## config.mk

```make
export PLATFORM = ihp-sg13g2
export DESIGN_NAME = jtcop_dump_trigger
export DESIGN_NICKNAME = d
export VERILOG_FILES = /design/src/rtl/jtcop_dump_trigger.sv
export SDC_FILE = /design/constraint.sdc
export NUM_CORES = 1
export LEC_CHECK = 0
export ABC_AREA = 1
export BUFFER_PORTS_ARGS = -buffer_cell sg13g2_buf_4
export CAP_MARGIN = 10
export CORE_MARGIN = 20
export CORE_UTILIZATION = 43
export DETAILED_ROUTE_END_ITERATION = 16
export PLACE_DENSITY = 0.65
export SLEW_MARGIN = 10
export SYNTH_ARGS = -nofsm -noshare
export SYNTH_HDL_FRONTEND = slang
export SYNTH_SLANG_ARGS = --single-unit
export TNS_END_PERCENT = 50
```

## constraint.sdc

```tcl
create_clock -name clk -period 4.3 [get_ports clk]
set_input_delay 0.645 -clock clk [delete_from_list [all_inputs] [get_ports clk]]
set_output_delay 0.645 -clock clk [all_outputs]
set_load 0.02 [all_outputs]
```

## src/rtl/jtcop_dump_trigger.sv

```systemverilog
// rtl/jtcop_dump_trigger.sv - frame counter and dump-window trigger keyed to vs falling edges
//
// Purpose: counts vertical-sync falling edges since the last ROM download and
// opens a capture window at a programmed frame for a programmed frame count.
// Ports:
//   clk, rst_n      clock, asynchronous active-low reset
//   vs              vertical sync; falling edge = frame boundary
//   downloading     ROM download in progress; holds frame_cnt at 0, rise aborts
//   arm             level request for a capture window
//   cfg_start       frame number that opens the window (latched on arm)
//   cfg_len         window length in frames, 0 = unlimited (latched on arm)
//   frame_cnt       frames seen since the last download ended
//   dump_on         capture window open
//   dump_start      one-cycle pulse on window open
//   dump_stop       one-cycle pulse on window close or abort
//   st              FSM state: 0 IDLE, 1 ARMED, 2 ACTIVE, 3 DONE
module jtcop_dump_trigger #(
  parameter int CW      = 32,
  parameter int LW      = 16,
  parameter int SYNC_VS = 0
) (
  input  logic          clk,
  input  logic          rst_n,
  input  logic          vs,
  input  logic          downloading,
  input  logic          arm,
  input  logic [CW-1:0] cfg_start,
  input  logic [LW-1:0] cfg_len,
  output logic [CW-1:0] frame_cnt,
  output logic          dump_on,
  output logic          dump_start,
  output logic          dump_stop,
  output logic [1:0]    st
);

  typedef enum logic [1:0] {
    IDLE   = 2'd0,
    ARMED  = 2'd1,
    ACTIVE = 2'd2,
    DONE   = 2'd3
  } state_t;

  logic vs_s;

  generate
    if (SYNC_VS != 0) begin : g_sync
      logic [1:0] vs_sync_q;
      logic [1:0] vs_sync_d;
      always_comb vs_sync_d = {vs_sync_q[0], vs};
      // Reset to 1 so leaving reset never looks like a falling edge.
      always_ff @(posedge clk or negedge rst_n) begin
        if (!rst_n) vs_sync_q <= 2'b11;
        else        vs_sync_q <= vs_sync_d;
      end
      assign vs_s = vs_sync_q[1];
    end else begin : g_nosync
      assign vs_s = vs;
    end
  endgenerate

  logic          vs_l_q, vs_l_d;
  logic          dl_q, dl_d;
  logic [CW-1:0] frame_cnt_q, frame_cnt_d;
  logic [CW-1:0] start_l_q, start_l_d;
  logic [LW-1:0] len_l_q, len_l_d;
  logic [LW-1:0] len_cnt_q, len_cnt_d;
  logic          dump_on_q, dump_on_d;
  logic          dump_start_q, dump_start_d;
  logic          dump_stop_q, dump_stop_d;
  state_t        st_q, st_d;

  logic          fe;
  logic          dl_rise;
  logic [LW-1:0] len_cnt_inc;

  assign fe          = vs_l_q & ~vs_s;
  assign dl_rise     = downloading & ~dl_q;
  assign len_cnt_inc = len_cnt_q + LW'(1);

  always_comb begin
    vs_l_d       = vs_s;
    dl_d         = downloading;
    frame_cnt_d  = frame_cnt_q;
    start_l_d    = start_l_q;
    len_l_d      = len_l_q;
    len_cnt_d    = len_cnt_q;
    dump_on_d    = dump_on_q;
    dump_start_d = 1'b0;
    dump_stop_d  = 1'b0;
    st_d         = st_q;

    if (downloading)  frame_cnt_d = '0;
    else if (fe)      frame_cnt_d = frame_cnt_q + CW'(1);

    // Abort outranks every FSM transition, including a start match on this fe.
    if (dl_rise) begin
      st_d = IDLE;
      if (dump_on_q) begin
        dump_on_d   = 1'b0;
        dump_stop_d = 1'b1;
      end
    end else begin
      case (st_q)
        IDLE: begin
          // fe is ignored here, so an fe coincident with arm cannot start.
          if (arm && !downloading) begin
            start_l_d = cfg_start;
            len_l_d   = cfg_len;
            st_d      = ARMED;
          end
        end
        ARMED: begin
          if (!arm) begin
            st_d = IDLE;
          end else if (fe && frame_cnt_q == start_l_q) begin
            st_d         = ACTIVE;
            dump_on_d    = 1'b1;
            dump_start_d = 1'b1;
            len_cnt_d    = '0;
          end
        end
        ACTIVE: begin
          if (!arm) begin
            st_d        = IDLE;
            dump_on_d   = 1'b0;
            dump_stop_d = 1'b1;
          end else if (fe) begin
            if (len_l_q != '0 && len_cnt_inc == len_l_q) begin
              st_d        = DONE;
              dump_on_d   = 1'b0;
              dump_stop_d = 1'b1;
              len_cnt_d   = len_cnt_inc;
            end else if (len_cnt_q != '1) begin
              len_cnt_d = len_cnt_inc;
            end
          end
        end
        DONE: begin
          if (!arm) st_d = IDLE;
        end
        default: st_d = IDLE;
      endcase
    end
  end

  always_ff @(posedge clk or negedge rst_n) begin
    if (!rst_n) begin
      vs_l_q       <= 1'b1;
      dl_q         <= 1'b0;
      frame_cnt_q  <= '0;
      start_l_q    <= '0;
      len_l_q      <= '0;
      len_cnt_q    <= '0;
      dump_on_q    <= 1'b0;
      dump_start_q <= 1'b0;
      dump_stop_q  <= 1'b0;
      st_q         <= IDLE;
    end else begin
      vs_l_q       <= vs_l_d;
      dl_q         <= dl_d;
      frame_cnt_q  <= frame_cnt_d;
      start_l_q    <= start_l_d;
      len_l_q      <= len_l_d;
      len_cnt_q    <= len_cnt_d;
      dump_on_q    <= dump_on_d;
      dump_start_q <= dump_start_d;
      dump_stop_q  <= dump_stop_d;
      st_q         <= st_d;
    end
  end

  assign frame_cnt  = frame_cnt_q;
  assign dump_on    = dump_on_q;
  assign dump_start = dump_start_q;
  assign dump_stop  = dump_stop_q;
  assign st         = st_q;

endmodule

```

# --- After elaboration in Yosys (flattened, before gate mapping) ---
# Cells that the tools add are included.
op_classes:
  add_sub_neg: 2
  n_eq_ne: 18
  n_mux: 35
  bitwise_logic: 5
  reduce_logical: 13
op_table:
  columns: ["operator", "count"]
  rows:
  - ["$mux 16", 6]
  - ["$mux 32", 2]
  - ["$add 32x1->32 const B", 1]
  - ["$eq 32x32->1", 1]
  - ["$pmux 16 s2", 1]
  - ["$add 16x1->16 const B", 1]
  - ["$eq 16x16->1", 1]
  - ["$mux 1", 16]
  - ["$mux 2", 8]
  - ["$ne 16x16->1 const B", 1]
  - ["$reduce_bool 16->1", 1]
  - ["$ne 3x3->1 const B", 5]
  - ["$ne 4x4->1 const B", 3]
  - ["$reduce_and 5->1", 2]
  - ["$ne 2x2->1 const B", 4]
  - ["$pmux 2 s4", 1]
  - ["$reduce_and 7->1", 1]
  - ["$eq 2x2->1 const B", 2]
  - ["$reduce_bool 2->1", 2]
  - ["$logic_and 1x1->1", 3]
  - ["$not 1->1", 3]
  - ["$reduce_and 3->1", 1]
  - ["$reduce_bool 3->1", 1]
  - ["$and 1x1->1", 2]
  - ["other kinds (4)", 4]
word_totals:
  reg_bits: 103
  input_bits: 53
  word_cells: 83

# --- Depth between registers and ports, before layout ---
logic_depth:
  depth_word: 8
  depth_mapped: 20

# --- Worst setup path after synthesis ---
# Ideal clock, no wire load.
synth_path:
  path_kind: "input to register"
  startpoint: "input port vs"
  endpoint: "register frame_cnt_q[20] (netlist: frame_cnt[20])"
  setup_time_ps: 119
  arrival_ps: 2020
  slack_ps: 2160
  stages: 19
  path_cell_list: "nor2_1 > buf_8 > inv_2 > nor2_2 > nand2_2 > nor2b_2 > nand2_2 > nor2b_2 > nand2_2 > nor2b_2 > nand2_2 > nor2b_2 > nand2_2 > nor2_2 > nand2_2 > nor3_2 > and2_1 > nor2_2 > nor2_2"
synth_between:
  elab_chain_cells: 3
synth_rtl:
  columns: ["element", "line_no", "rtl"]
  rows:
  - ["start: declaration", "24", "input logic vs,"]
  - ["$not 1->1", "76", "assign fe = vs_l_q & ~vs_s;"]
  - ["$and 1x1->1", "76", null]
  - ["$reduce_bool 2->1 (no line)", null, null]
  - ["end signal: assignment", "161", "frame_cnt_q <= frame_cnt_d;"]
  - ["end: declaration", "63", "logic [CW-1:0] frame_cnt_q, frame_cnt_d;"]
# No other way between the ends.
# A chain may end at the register's enable or synchronous reset.

# --- Final worst setup path ---
layout_path:
  startpoint: "register len_cnt_q[0]"
  endpoint: "register len_cnt_q[4]"
layout_between:
  elab_chain_cells: 7
layout_rtl:
  columns: ["element", "line_no", "rtl"]
  rows:
  - ["start: declaration", "66", "logic [LW-1:0] len_cnt_q, len_cnt_d;"]
  - ["start signal: assignment", "164", "len_cnt_q <= len_cnt_d;"]
  - ["$add 16x1->16", "78", "assign len_cnt_inc = len_cnt_q + LW'(1);"]
  - ["$eq 16x16->1", "128", "if (len_l_q != '0 && len_cnt_inc == len_l_q) begin"]
  - ["$logic_and 1x1->1", "128", null]
  - ["$mux 16", "128", null]
  - ["$mux 16", "127", "end else if (fe) begin"]
  - ["$mux 16", "123", "if (!arm) begin"]
  - ["$pmux 16 s2", "103", "case (st_q)"]
# Several ways; a longest one is shown, not always the timed one. The select of a mux whose other input is x is not followed.

==> flow_metrics.py <==
metrics = {
    "flow_run": {
        "drv_cap": 0,
    },
    "floorplanning": {
        "dieHeight_um": 190,
        "die_w_um": 190,
        "initial_core_util_pct": 44.0,
        "dieArea_um2": 36200,
        "taps": 0,
        "std_cell_rows": 39,
        "core_area_um2": 22100,
        "io_pins": 90,
    },
    "power": {
        "ir_drop_mv": 5.13,
        "leakage_nw": 711,
        "p_per_area_nw_per_um2": 253,
        "p_total_mw": 3.01,
    },
    "layout": {
        "diodes": 0,
        "instances_no_fill": 747,
        "final_nets": 793,
        "drive_above_1_share_pct": 17.3,
        "fillCellCount": 1237,
        "final_util_pct": 53.9,
        "area_growth_pct": 22.5,
        "final_area_um2": 11900,
    },
    "logic_synthesis": {
        "yosysTopAreaCell": "dfrbpq_1",
        "synth_nets": 666,
        "synth_cells": 613,
        "synth_area_leaders": "dfrbpq_1, nand2_1, nor2_1",
        "synth_top_cell_area_share_pct": 52.0,
        "ys_ff_latch": 103,
        "yosysUniqueCellTypes": 28,
        "avgSynthCellArea_um2": 15.8,
        "yosysWarnings": 1,
        "ys_seq_area_share_pct": 52.0,
        "synth_ff_type": "dfrbpq_1",
        "synth_area_um2": 9710,
    },
    "critical_path": {
        "path_common_cell": "buf_1",
        "cp_top_family": "simple AND/OR/NAND/NOR gates",
        "crit_path_end_kind": "flip-flop",
        "crit_slowest_cell": "dfrbpq_1",
        "crit_path_max_incr_delay_ns": 0.26,
        "critical_path_class": "flip-flop to flip-flop",
        "cp-start-kind": "flip-flop",
        "cp_data_arrival_time_ns": 2.67,
        "required_ns": 4.48,
        "crit_path_max_fanout": 8,
        "path_cells": "nand3_1, nor3_2, nand4_1, nor2_1, nand3_1, nor3_2, nand3_1, nor2b_1, o21ai_1, nand3b_1, buf_1, buf_1, buf_1, buf_1, nor3_1, a21o_1",
        "cp.buffers_inverters": 4,
    },
    "place": {
        "placed_cells": 721,
        "place_congestion": 0.543,
        "port_buffers": 89,
        "place_ws_ns": 1.54,
        "post-dp-hpwl_um": 15600,
        "placed_area_um2": 11100,
    },
    "timing": {
        "rsz0062_at_grt": "false",
        "fmaxAchievable_mhz": 402,
        "setup_ws_ns": 1.81,
        "slew_violations": 0,
        "clock_skew_ns": 0.00438,
        "drv_fanout": 1,
        "slew_headroom_pct": 85.4,
        "fin_crit_ns": 2.49,
        "hold_slack_ns": 0.310,
        "setup_viol": 0,
        "hold_violations": 0,
        "fin_crit_sh_pct": 57.9,
        "worst-slew-pin-transition_ns": 0.367,
        "fin_setup_tns_ns": 0,
    },
    "drt": {
        "dr.pass1.iters": 4,
        "via_count": 4400,
        "wire_per_inst_um": 25.7,
        "wirelength_um": 19200,
        "drc": 0,
        "ant_nets": 0,
        "metal3_length_um": 8180,
        "drtIter0Drc": 203,
        "via_per_inst": 5.89,
        "wl_metal2_um": 10600,
        "dr_wl_metal4_um": 429,
    },
    "clock_network": {
        "clk_latency_ns": 0.30,
        "cts_resized": 0,
        "htree_num_levels": 4,
        "clockRootBuffer": "buf_8",
        "cts.path.max_buffers": 2,
        "cts.sinks": 103,
        "clk_pin_slew_ns": 0.03,
        "cts_tree": "built",
        "cts_setup_buffers": 0,
        "holdBufCountCts": 0,
        "cts_buffers": 17,
    },
    "global_route": {
        "antenna_found_initial": 0,
        "grt_use_total_pct": 7.35,
        "globalRouteOverflowTotal": 0,
        "grt_pass1_wl_um": 30400,
        "grt_max_degree": 17,
        "grt_pass1_vias": 4617,
    },
    "run_status": {
        "failed_checks": "fanout limit",
        "status": "finished, violations left",
    },
    "worst_hold_path": {
        "hold_class": "flip-flop to flip-flop",
    },
}
## report_power, final
| group | internal [mW] | total [mW] | switching [mW] |
|---|---|---|---|
| sequential | 1.61 | 1.72 | 0.108 |
| clock | 0.563 | 0.842 | 0.279 |
| combinational | 0.237 | 0.454 | 0.218 |
| total | 2.41 | 3.01 | 0.605 |
## cell usage in the layout (no fill, tap or decap), drive strengths merged, types with 2 or more instances in the layout
master | synthesis | final
a22oi | 3 | 3
xor2 | 10 | 10
a21o | 11 | 11
mux2 | 30 | 30
o21ai | 21 | 21
inv | 67 | 76
dfrbpq | 103 | 103
nand3b | 2 | 2
nand3 | 38 | 38
a21oi | 34 | 34
nor2 | 81 | 81
nor3 | 37 | 37
nand4 | 10 | 10
nand2 | 95 | 95
nand2b | 10 | 10
and2 | 3 | 3
nor4 | 9 | 9
xnor2 | 15 | 15
buf | 18 | 143
nor2b | 15 | 15
## kinds of logic (layout without fill, tap and decap cells)
logic type / count (synthesis) / count (layout) / synth area share, %
xor gates and xnor gates: 25 / 25 / 3.74
DFF: 103 / 103 / 52.0
and+or+nand+nor: 300 / 300 / 26.1
buffers and inverters: 85 / 219 / 5.51
muxes: 30 / 30 / 5.60
AOI/OAI and AO/OA: 70 / 70 / 7.06
## synthesized netlist by cell type, types with 4 or more instances
cell type,n
dfrbpq_1,103
nand2_1,87
nor2_1,75
inv_1,66
nand3_1,38
a21oi_1,34
nor3_1,33
mux2_1,30
o21ai_1,21
xnor2_1,15
buf_1,13
a21o_1,11
nor2b_1,11
nand2b_1,10
nand4_1,10
xor2_1,10
nor4_1,9
nand2_2,8
nor2_2,6
nor2b_2,4
nor3_2,4
## per-layer routing
metal | up-vias | track usage [%] | part of all wire, %
Metal1 | 2361 | - | -
Metal2 | 1963 | 18.9 | 55
Metal3 | 76 | 11.4 | 43
Metal4 | 0 | 0 | 2.2
Metal5 | - | 0 | 0
## worst min-delay path, delay by kind of cell (launching register included)
family	cells	cell delay (ns)
flops	1	0.19
simple gates	1	0.05
compound gates	1	0.04
## layout make-up
class	count	area, um^2	share of cell area, %
repair buffers	126	1560	13.1
clock buffers	17	749	6.30
clock inverters	9	49.0	0.412
multi-input cells	425	4130	34.7
inverters	67	367	3.08
flip-flops and latches	103	5050	42.4
## final timing paths
path,from,to,slack (ns),cells after the start
max,len_cnt_q[0]$_DFFE_PN0P_,len_cnt_q[4]$_DFFE_PN0P_,1.81,16
min,len_cnt_q[8]$_DFFE_PN0P_,len_cnt_q[8]$_DFFE_PN0P_,0.31,2
max reg2reg,len_cnt_q[0]$_DFFE_PN0P_,len_cnt_q[4]$_DFFE_PN0P_,1.81,16
min reg2reg,len_cnt_q[8]$_DFFE_PN0P_,len_cnt_q[8]$_DFFE_PN0P_,0.31,2
max in group asynchronous,rst_n,len_l_q[14]$_DFFE_PN0P_,2.73,6
min in group asynchronous,rst_n,start_l_q[15]$_DFFE_PN0P_,0.73,2
## flip-flops by register name, summed over array words and instances, names as in the netlist
register,count
len_l_q,16
frame_cnt,32
dl_q,1
st,2
start_l_q,32
len_cnt_q,16
dump_start,1
vs_l_q,1
dump_on,1
dump_stop,1
No activity file was read; power rests on OpenSTA's default activity.
